==> src/rtl/split_check_sched.sv <==
// split_check_sched: round-robin scheduler that shares one combinational split checker among
// NREQ requesters. It returns held SAT/UNSAT verdicts and keeps saturating verdict counters.
module split_check_sched #(
    parameter int NREQ    = 4,
    parameter int VEC_W   = 64,
    parameter int CHK_LAT = 0,
    parameter int CNT_W   = 16,
    localparam int IDW    = (NREQ > 1) ? $clog2(NREQ) : 1
) (
    input  logic                  clk,
    input  logic                  rst,
    input  logic [NREQ-1:0]       req_valid_i,
    input  logic [NREQ*VEC_W-1:0] req_vec_i,
    output logic [NREQ-1:0]       req_ready_o,
    output logic [VEC_W-1:0]      chk_vec_o,
    output logic                  chk_start_o,
    input  logic                  chk_x_i,
    output logic                  rsp_valid_o,
    input  logic                  rsp_ready_i,
    output logic [IDW-1:0]        rsp_id_o,
    output logic                  rsp_sat_o,
    output logic                  busy_o,
    output logic [CNT_W-1:0]      sat_cnt_o,
    output logic [CNT_W-1:0]      unsat_cnt_o
);
    typedef enum logic [1:0] {IDLE, WAIT, RESP} state_t;
    state_t           state_q;
    logic [IDW-1:0]   ptr_q, ptr_d, gnt_idx, rsp_id_q;
    logic             gnt_vld, chk_start_q, rsp_valid_q, rsp_sat_q, busy_q;
    logic [3:0]       lat_q;
    logic [VEC_W-1:0] chk_vec_q, vec_d;
    logic [CNT_W-1:0] sat_cnt_q, unsat_cnt_q;
    // Scan downward so the last hit is the first valid index at or after the pointer.
    always_comb begin
        gnt_vld = 1'b0;
        gnt_idx = '0;
        for (int k = NREQ - 1; k >= 0; k--) begin
            if (req_valid_i[(int'(ptr_q) + k) % NREQ]) begin
                gnt_vld = 1'b1;
                gnt_idx = IDW'((int'(ptr_q) + k) % NREQ);
            end
        end
    end
    assign ptr_d       = IDW'((int'(gnt_idx) + 1) % NREQ);
    assign vec_d       = req_vec_i[int'(gnt_idx)*VEC_W +: VEC_W];
    assign req_ready_o = (state_q == IDLE && gnt_vld && !rst) ? NREQ'(1) << gnt_idx : '0;
    assign chk_vec_o   = chk_vec_q;
    assign chk_start_o = chk_start_q;
    assign rsp_valid_o = rsp_valid_q;
    assign rsp_id_o    = rsp_id_q;
    assign rsp_sat_o   = rsp_sat_q;
    assign busy_o      = busy_q;
    assign sat_cnt_o   = sat_cnt_q;
    assign unsat_cnt_o = unsat_cnt_q;
    always_ff @(posedge clk or posedge rst) begin
        if (rst) begin
            state_q     <= IDLE;
            ptr_q       <= '0;
            lat_q       <= '0;
            chk_vec_q   <= '0;
            chk_start_q <= 1'b0;
            rsp_valid_q <= 1'b0;
            rsp_id_q    <= '0;
            rsp_sat_q   <= 1'b0;
            busy_q      <= 1'b0;
            sat_cnt_q   <= '0;
            unsat_cnt_q <= '0;
        end else begin
            chk_start_q <= 1'b0;
            case (state_q)
                IDLE: if (gnt_vld) begin
                    chk_vec_q   <= vec_d;
                    rsp_id_q    <= gnt_idx;
                    ptr_q       <= ptr_d;
                    lat_q       <= 4'(CHK_LAT);
                    chk_start_q <= 1'b1;
                    busy_q      <= 1'b1;
                    state_q     <= WAIT;
                end
                WAIT: if (lat_q == '0) begin
                    rsp_sat_q   <= chk_x_i;
                    rsp_valid_q <= 1'b1;
                    state_q     <= RESP;
                end else begin
                    lat_q <= lat_q - 4'd1;
                end
                RESP: if (rsp_ready_i) begin
                    rsp_valid_q <= 1'b0;
                    busy_q      <= 1'b0;
                    state_q     <= IDLE;
                    if (rsp_sat_q) sat_cnt_q <= sat_cnt_q + CNT_W'(~&sat_cnt_q);
                    else unsat_cnt_q <= unsat_cnt_q + CNT_W'(~&unsat_cnt_q);
                end
                default: state_q <= IDLE;
            endcase
        end
    end
endmodule
==> config.mk <==
export PLATFORM = asap7
export DESIGN_NAME = split_check_sched
export DESIGN_NICKNAME = d
export VERILOG_FILES = /design/src/rtl/split_check_sched.sv
export SDC_FILE = /design/constraint.sdc
export NUM_CORES = 1
export LEC_CHECK = 0
export BUFFER_PORTS_ARGS = -buffer_cell BUFx4_ASAP7_75t_R
export CORE_ASPECT_RATIO = 1.75
export CORE_MARGIN = 2
export CORE_UTILIZATION = 45
export CORNER = TC
export DETAILED_ROUTE_END_ITERATION = 10
export PLACE_DENSITY = 0.79
export SLEW_MARGIN = 20
export SYNTH_ARGS = -nofsm -noshare
export SYNTH_HDL_FRONTEND = slang
export SYNTH_SLANG_ARGS = --single-unit
==> constraint.sdc <==
# times in ps, capacitances in fF
create_clock -name clk -period 867 [get_ports clk]
set_input_delay 43.35 -clock clk [delete_from_list [all_inputs] [get_ports clk]]
set_output_delay 43.35 -clock clk [all_outputs]
set_load 0.5 [all_outputs]
==> impl_metrics.json, run 1 <==
{
  "die_x_um": 15.97,
  "dieArea_um2": 398.4,
  "grt_max_degree": 130,
  "worst_pin_slew_ps": 247.4,
  "syn_inst": 841,
  "cp-start-kind": "register",
  "timing.rr.end": "chk_vec_o[19]$_DFFE_PP0P_",
  "yosysTopAreaCell": "DFFASRHQNx1",
  "hold_viol": 0,
  "vdd_drop_max_v": 0.002001,
  "die_y_um": 24.95,
  "area_delta_synth_final_pct": 37.88,
  "grtUsageTotal": 0.1168,
  "timing.fmax_ghz": 1.907,
  "clk_pin_slew_ps": 35,
  "drtIter0Drc": 480,
  "syn_area_per_cell_um2": 0.1341,
  "cts_inserted_buffers": 9,
  "pin_count": 370,
  "cts_root_buffer": "BUFx4",
  "post-route-drc-count": 0,
  "wire_per_inst_um": 2.882,
  "max_stage_delay_ps": 114,
  "required_ps": 824,
  "first_global_vias": 9767,
  "h-tree-depth": 3,
  "netlist_area_um2": 112.8,
  "vias": 10790,
  "rsz0062_at_grt": "false",
  "start_util": 0.4628,
  "critPathBufInv": 2,
  "power.leakage_nw": 124.1,
  "pwr_density_cell_nw_per_um2": 5824,
  "worst-setup-path-type": "reg2out",
  "gp_congestion": 0.5797,
  "yosysWarnings": 1,
  "yosys_register_bits": 110,
  "slew_viol_final": 0,
  "cap_violations": 0,
  "via_per_inst": 7.684,
  "grt_overflow": 0,
  "crit_path_top_delay_cell": "OA21x2",
  "numClockSinks": 110,
  "diodes": 0,
  "coreArea_um2": 243.8,
  "netlist.area_leader.share": 0.3696,
  "firstDrtPassIters": 4,
  "layout_common_cells": "BUFx4, OA211x2, INVx1",
  "holdBufCountCts": 0,
  "reg2reg_slack_ps": 373,
  "final_common_cell": "BUFx4",
  "path_delay_family": "compound AO/OA/AOI/OAI gates",
  "drive_gt1_frac": 0.5503,
  "final_util": 0.6381,
  "routed_wl_um": 4047,
  "grt_first_pass_wirelength_um": 5833,
  "ant_nets": 0,
  "layout_min_cycle_time_ps": 524.5,
  "synth.distinct_cells": 31,
  "maxSlewHeadroom": 0.2270,
  "endpoint_kind": "primary output",
  "ff2ff_path_depth": 7,
  "clockBufferDepth": 2,
  "cts_setup_buffers": 0,
  "reg2reg_from": "state_q[0]$_DFFE_PP0P_",
  "worstPathMaxFanout": 58,
  "crit_arrival_ps": 481,
  "fin_nets": 1512,
  "fin_setup_tns_ps": 0,
  "yosys-top-cells-area": "DFFASRHQNx1, OA211x2, AO221x1",
  "std_cell_rows": 76,
  "ys_seq_area_frac": 0.3696,
  "cp_cell_sequence": "AO22x2 -> OA21x2 -> OR4x1 -> INVx1 -> BUFx4",
  "portBuffers": 369,
  "dp_hpwl_um": 3030,
  "insertion_delay_ps": 71,
  "worst_clock_skew_ps": 6.515,
  "cts_resized": 0,
  "hold_path_class": "in2async",
  "period_share": 0.6049,
  "outcome": "finished clean",
  "cts_tree": "built",
  "setup_violations": 0
}
==> per-stage QoR <==
stage | std cells | instance area [um2] | hold WS [ps] | power [mW] | worst slack [ps]
global placement | 1389 | 153.6 | 56.27 | 0.8266 | 357.1
CTS | 1404 | 155.6 | 5.963 | 0.9075 | 345.1
finish | 1404 | 155.6 | 7.965 | 0.9059 | 342.5
detailed placement | 1389 | 153.6 | 57.57 | 0.8306 | 353.8
floorplan | 950 | 117.6 | 54.94 | 0.6717 | 360.8
global route | 1404 | 155.6 | 5.031 | 0.9405 | 324.8
==> state kept, by name, summed over array words and instances, names as in the netlist, 2 cells and up <==
| register | cells |
|---|---|
| chk_vec_o | 64 |
| sat_cnt_o | 16 |
| unsat_cnt_o | 16 |
| lat_q | 4 |
| ptr_q | 2 |
| rsp_id_o | 2 |
| state_q | 2 |
==> cells in the mapped netlist (all sizes together) <==
master and number:
AOI21 1, AND5 1, AO22 1, OA21 68, TIEHI 1, AOI211 1
AO221 65, NAND3 2, OR5 4, INV 119, AND2 15, AO21 81
AND4 1, NOR2 12, OR2 4, NOR3 2, OR3 12, AND3 7
OR4 15, NAND2 8, OAI21 8, AOI22 3, XNOR2 18, DFFASRHQN 110
AOI221 2, BUF 91, OAI22 2, OA211 187
==> metal layers <==
layer,up-vias,routed length (um),global-route usage
M4,225,664,0.07466
M1,3834,-,-
M2,5686,1183,0.2146
M3,1041,1763,0.2141
M7,-,0,0
M6,0,0,0
M5,2,435,0.07853
==> how the worst max path moves through the flow <==
stage / from / to / slack (ps) / cells after the start
floorplan: rst / req_ready_o[0] / 361 / 3
global placement: req_valid_i[2] / chk_vec_o[6]$_DFFE_PP0P_ / 357 / 9
detailed placement: req_valid_i[2] / chk_vec_o[21]$_DFFE_PP0P_ / 354 / 9
CTS: ptr_q[0]$_DFFE_PP0P_ / req_ready_o[3] / 345 / 5
global route: ptr_q[0]$_DFFE_PP0P_ / req_ready_o[3] / 325 / 5
finish: ptr_q[0]$_DFFE_PP0P_ / req_ready_o[3] / 343 / 5
==> cell type report <==
| cell class | instances | area, um2 |
|---|---|---|
| Multi-Input combinational cell | 520 | 58.77 |
| Inverter | 119 | 5.278 |
| Timing Repair Buffer | 378 | 38.56 |
| Fill cell | 1308 | 88.22 |
| Tie cell | 110 | 4.811 |
| Tap cell | 152 | 4.432 |
| Clock buffer | 9 | 0.9185 |
| Clock inverter | 6 | 1.079 |
| Sequential cell | 110 | 41.70 |
==> power breakdown <==
| group | internal [mW] | leakage (nW) | switching, mW |
|---|---|---|---|
| clock network | 0.0238 | 1.90 | 0.0557 |
| logic | 0.311 | 104 | 0.263 |
| registers | 0.219 | 18.6 | 0.0324 |
| total | 0.555 | 124 | 0.351 |
==> logic make-up after synthesis <==
logic type,count (synthesis),share of synthesized area
AOI/OAI and AO/OA,419,0.4238
buffers and inverters,210,0.1092
DFF,110,0.3696
and+or+nand+nor,83,0.07147
xor gates and xnor gates,18,0.02559
other,1,0.0003877
Power figures use the tool's default switching activity.
==> run 2, diff against run 1 <==
--- a/config.mk
+++ b/config.mk
@@ -11,7 +11,7 @@
 export CORE_UTILIZATION = 45
 export CORNER = TC
 export DETAILED_ROUTE_END_ITERATION = 10
-export PLACE_DENSITY = 0.79
+export PLACE_DENSITY = 0.81
 export SLEW_MARGIN = 20
 export SYNTH_ARGS = -nofsm -noshare
 export SYNTH_HDL_FRONTEND = slang
==> constraint.sdc (replaced) <==
# times in ps, capacitances in fF
create_clock -name clk -period 450 [get_ports clk]
set_input_delay 22.5 -clock clk [delete_from_list [all_inputs] [get_ports clk]]
set_output_delay 22.5 -clock clk [all_outputs]
set_load 0.5 [all_outputs]
==> impl_metrics.json, run 2 (synthesis results as in run 1) <==
{
  "outcome": "finished clean",
  "hold_viol": 0,
  "cts_resized": 0,
  "gp_congestion": 0.5762,
  "dpl_cell_area_um2": 154.2,
  "wl_m2_um": 1202,
  "crit_path_top_delay_cell": "DFFASRHQNx1",
  "timing.fmax_ghz": 2.416,
  "cts_tree": "built",
  "die_x_um": 15.97,
  "setup_violations": 0,
  "area_delta_synth_final_pct": 43.93,
  "hold_path_class": "in2async",
  "nFillCells": 1254,
  "post-route-drc-count": 0,
  "grt_first_pass_wirelength_um": 5990,
  "cp-start-kind": "register",
  "ff2ff_path_depth": 6,
  "h-tree-depth": 3,
  "fin_nets": 1591,
  "wl_m4_um": 634,
  "via_per_inst": 7.502,
  "routed_wl_um": 4091,
  "coreArea_um2": 243.8,
  "layout_common_cells": "BUFx4, OA211x2, INVx1",
  "worstPathMaxFanout": 71,
  "rsz0062_at_grt": "false",
  "first_global_vias": 10210,
  "startpoint": "ptr_q[1]$_DFFE_PP0P_",
  "period_share": 0.9198,
  "required_ps": 428,
  "wl_m3_um": 1845,
  "reg2reg_from": "ptr_q[1]$_DFFE_PP0P_",
  "final_design_area_no_fill_um2": 162.4,
  "timing.rr.end": "chk_vec_o[58]$_DFFE_PP0P_",
  "grt_max_degree": 130,
  "final_common_cell": "BUFx4",
  "diodes": 0,
  "path_common_cell": "INVx1",
  "numClockSinks": 110,
  "die_y_um": 24.95,
  "grt_overflow": 0,
  "vias": 11130,
  "pin_count": 370,
  "crit_arrival_ps": 391,
  "layout_min_cycle_time_ps": 413.9,
  "slew_viol_final": 0,
  "drtIter0Drc": 386,
  "dieArea_um2": 398.4,
  "grtUsageTotal": 0.1190,
  "fin_setup_tns_ps": 0,
  "endpoint_kind": "primary output",
  "reg2reg_slack_ps": 86,
  "worst_clock_skew_ps": 7.868,
  "cts_inserted_buffers": 9,
  "clk_pin_slew_ps": 34,
  "wire_per_inst_um": 2.757,
  "largest_register_ffs": 64,
  "vdd_drop_max_v": 0.005146,
  "maxSlewHeadroom": 0.3845,
  "portBuffers": 369,
  "power.leakage_nw": 131.9,
  "firstDrtPassIters": 4,
  "cts_root_buffer": "BUFx4",
  "worst-setup-path-type": "reg2out",
  "dp_hpwl_um": 2969,
  "max_stage_delay_ps": 90,
  "pwr_density_cell_nw_per_um2": 11080,
  "clockBufferDepth": 2,
  "start_util": 0.4628,
  "std_cell_rows": 76,
  "worst_pin_slew_ps": 196.9,
  "cap_violations": 0,
  "cp_cell_sequence": "INVx1 -> AOI221x1 -> BUFx6f -> OA21x2 -> OR4x1 -> INVx1 -> BUFx4",
  "drive_gt1_frac": 0.5773,
  "insertion_delay_ps": 75,
  "ant_nets": 0
}
## run 2: power breakdown
part           switching, mW  leakage, nW  internal, mW
logic                  0.517          111         0.624
clock network          0.117         2.50        0.0577
registers             0.0612         18.6         0.422
## run 2: final cells by class
type	instances	area, um2	area share
repair buffers	457	45.07	0.2775
clock inverters	6	1.196	0.007363
clock buffers	10	1.123	0.006914
flip-flops and latches	110	41.70	0.2568
tie cells	110	4.811	0.02963
well taps	152	4.432	0.02730
multi-input cells	520	58.77	0.3619
inverters	119	5.278	0.03250
## run 2: layer usage
metal  global-route usage  vias up  part of all wire
M4                0.07214      223              0.15
M6                      0        0           0.00024
M2                 0.2213     5950              0.29
M1                      -     3993                 -
M3                 0.2249      965              0.45
M5                0.07190        2             0.099
M7                      0        -                 0
## run 2: worst max path at each step
stage / endpoint / cells past startpoint
after global routing: req_ready_o[2] / 6
final: req_ready_o[2] / 7
after floorplan: unsat_cnt_o[12]$_DFFE_PP0P_ / 6
after detailed placement: unsat_cnt_o[12]$_DFFE_PP0P_ / 5
after global placement: chk_vec_o[5]$_DFFE_PP0P_ / 8
after CTS: req_ready_o[2] / 7
## run 2: repair_timing
action / CTS / global route
setup buffers: 0 / 0
hold buffers: 72 / 0
hold endpoints to repair: 65 / 0
## run 2: through the flow
step | util | std cells | setup slack, ps | total power, mW | hold slack [ps]
CTS | 0.6635 | 1482 | 27.81 | 1.804 | 5.141
global route | 0.6661 | 1484 | 18.08 | 1.868 | 2.999
global placement | 0.6324 | 1394 | 103.7 | 1.599 | 57.63
detailed placement | 0.6324 | 1394 | 99.43 | 1.609 | 57.62
floorplan | - | 950 | 117.6 | 1.293 | 51.60
finish | 0.6661 | 1484 | 36.10 | 1.800 | 5.961
## run 2: critical path: cells and delay by family (launching register included)
family | cells | cell delay [ps]
compound gates | 2 | 76
buf+inv | 4 | 99
flops | 1 | 90
simple gates | 1 | 40
==> run 3, diff against run 2 <==
--- a/config.mk
+++ b/config.mk
@@ -12,6 +12,7 @@
 export CORNER = TC
 export DETAILED_ROUTE_END_ITERATION = 10
 export PLACE_DENSITY = 0.81
+export RECOVER_POWER = 50
 export SLEW_MARGIN = 20
 export SYNTH_ARGS = -nofsm -noshare
 export SYNTH_HDL_FRONTEND = slang
==> impl_metrics.json, run 3 (synthesis results as in run 1) <==
{
  "layout_min_cycle_time_ps": 411.8,
  "wire_per_inst_um": 2.756,
  "insertion_delay_ps": 75,
  "grt_first_pass_wirelength_um": 5990,
  "hold_end": "chk_vec_o[18]$_DFFE_PP0P_",
  "grtUsageTotal": 0.1190,
  "dieArea_um2": 398.4,
  "endpoint_kind": "primary output",
  "die_y_um": 24.95,
  "period_share": 0.9152,
  "ff2ff_path_depth": 6,
  "vdd_drop_max_v": 0.005138,
  "fin_nets": 1591,
  "pwr_density_cell_nw_per_um2": 11090,
  "timing.rr.end": "chk_vec_o[14]$_DFFE_PP0P_",
  "outcome": "finished with violations",
  "portBuffers": 369,
  "first_global_vias": 10210,
  "gp_congestion": 0.5762,
  "reg2reg_from": "state_q[0]$_DFFE_PP0P_",
  "post-route-drc-count": 0,
  "vias": 11130,
  "crit_arrival_ps": 389,
  "std_cell_rows": 76,
  "cts_tree": "built",
  "hold_start": "req_vec_i[18]",
  "dpl_cell_area_um2": 154.2,
  "numClockSinks": 110,
  "largest_register_ffs": 64,
  "cp_cell_sequence": "INVx1 -> AOI221x1 -> BUFx6f -> OA21x2 -> OR4x1 -> INVx1 -> BUFx4",
  "drive_gt1_frac": 0.5758,
  "h-tree-depth": 3,
  "worst-setup-path-type": "reg2out",
  "setup_violations": 0,
  "final_design_area_no_fill_um2": 162.2,
  "routed_wl_um": 4090,
  "slew_viol_final": 111,
  "power.leakage_nw": 131.6,
  "die_x_um": 15.97,
  "final_common_cell": "BUFx4",
  "pre_cts_slack_ps": 99.43,
  "grt_max_degree": 130,
  "required_ps": 428,
  "hold_path_class": "in2reg",
  "reg2reg_slack_ps": 76,
  "hold_path_depth": 4,
  "coreArea_um2": 243.8,
  "crit_path_top_delay_cell": "DFFASRHQNx1",
  "final_util": 0.6655,
  "pin_count": 370,
  "clk_pin_slew_ps": 39,
  "cts_root_buffer": "BUFx4",
  "cts_inserted_buffers": 9,
  "worst_pin_slew_ps": 492.6,
  "rsz0062_at_grt": "false",
  "fin_setup_tns_ps": 0,
  "setup_ws_ps": 38.17,
  "failed_checks": "capacitance limit, slew limit",
  "fin_total_pwr_mw": 1.798,
  "cap_violations": 1,
  "hold_ws_ps": 7.650,
  "area_delta_synth_final_pct": 43.80,
  "cp-start-kind": "register",
  "ant_nets": 0,
  "path_common_cell": "INVx1",
  "worstPathMaxFanout": 71,
  "dp.cells": 1394,
  "max_stage_delay_ps": 90,
  "timing.fmax_ghz": 2.428,
  "start_util": 0.4628,
  "firstDrtPassIters": 4,
  "via_per_inst": 7.501,
  "drtIter0Drc": 386,
  "layout_common_cells": "BUFx4, OA211x2, INVx1",
  "diodes": 0,
  "maxSlewHeadroom": -0.5394,
  "hold_viol": 0,
  "grt_overflow": 0,
  "dp_hpwl_um": 2969,
  "cts_setup_buffers": 0,
  "clockBufferDepth": 2,
  "worst_clock_skew_ps": 7.868,
  "layoutNonFillerInstCount": 1484
}
[run 3: changes by cell type in the layout (fill, tap and decap cells not counted)]
cell    previous run  this run
BUFx6f             5         4
INVx1            117       119
INVx4              1         0
INVx3              1         0
BUFx2             72        73
[run 3: final cells by class]
type,count,area [um2]
Inverter,119,5.205
Clock buffer,10,1.123
Multi-Input combinational cell,520,58.77
Clock inverter,6,1.196
Timing Repair Buffer,457,44.99
Tie cell,110,4.811
Tap cell,152,4.432
Sequential cell,110,41.70
Fill cell,1259,81.55
[run 3: power by group]
part	leakage (nW)	internal, mW	total [mW]	switching (mW)
logic	111	0.624	1.14	0.516
clock network	2.50	0.0577	0.175	0.117
registers	18.6	0.423	0.484	0.0612
total	132	1.10	1.80	0.694
[run 3: routing by layer]
layer	part of all wire	track usage	vias to the layer above	wire, um
M4	0.16	0.07214	225	635
M2	0.29	0.2213	5941	1200
M6	0.00024	0	0	1
M7	0	0	-	0
M5	0.10	0.07190	2	408
M1	-	-	3993	-
M3	0.45	0.2249	971	1844
[run 3: timing repair]
action | 4_1_cts | 5_1_grt
hold buffers | 72 | 0
endpoints found under the hold margin | 65 | 0
gates resized for setup | 0 | 0
[run 3: how the worst max path moves through the flow]
stage / startpoint / to / cells past startpoint
4_1_cts: ptr_q[1]$_DFFE_PP0P_ / req_ready_o[2] / 7
3_5_place_dp: state_q[0]$_DFFE_PP0P_ / unsat_cnt_o[12]$_DFFE_PP0P_ / 5
6_report: ptr_q[1]$_DFFE_PP0P_ / req_ready_o[2] / 7
2_1_floorplan: state_q[0]$_DFFE_PP0P_ / unsat_cnt_o[12]$_DFFE_PP0P_ / 6
5_1_grt: ptr_q[1]$_DFFE_PP0P_ / req_ready_o[2] / 6
3_3_place_gp: req_valid_i[2] / chk_vec_o[5]$_DFFE_PP0P_ / 8
[run 3: critical path, delay by kind of cell, from the launching register on]
family	cells	cell delay, ps
and+or+nand+nor	1	40
DFF	1	90
AOI/OAI and AO/OA	2	75
buffers and inverters	4	99
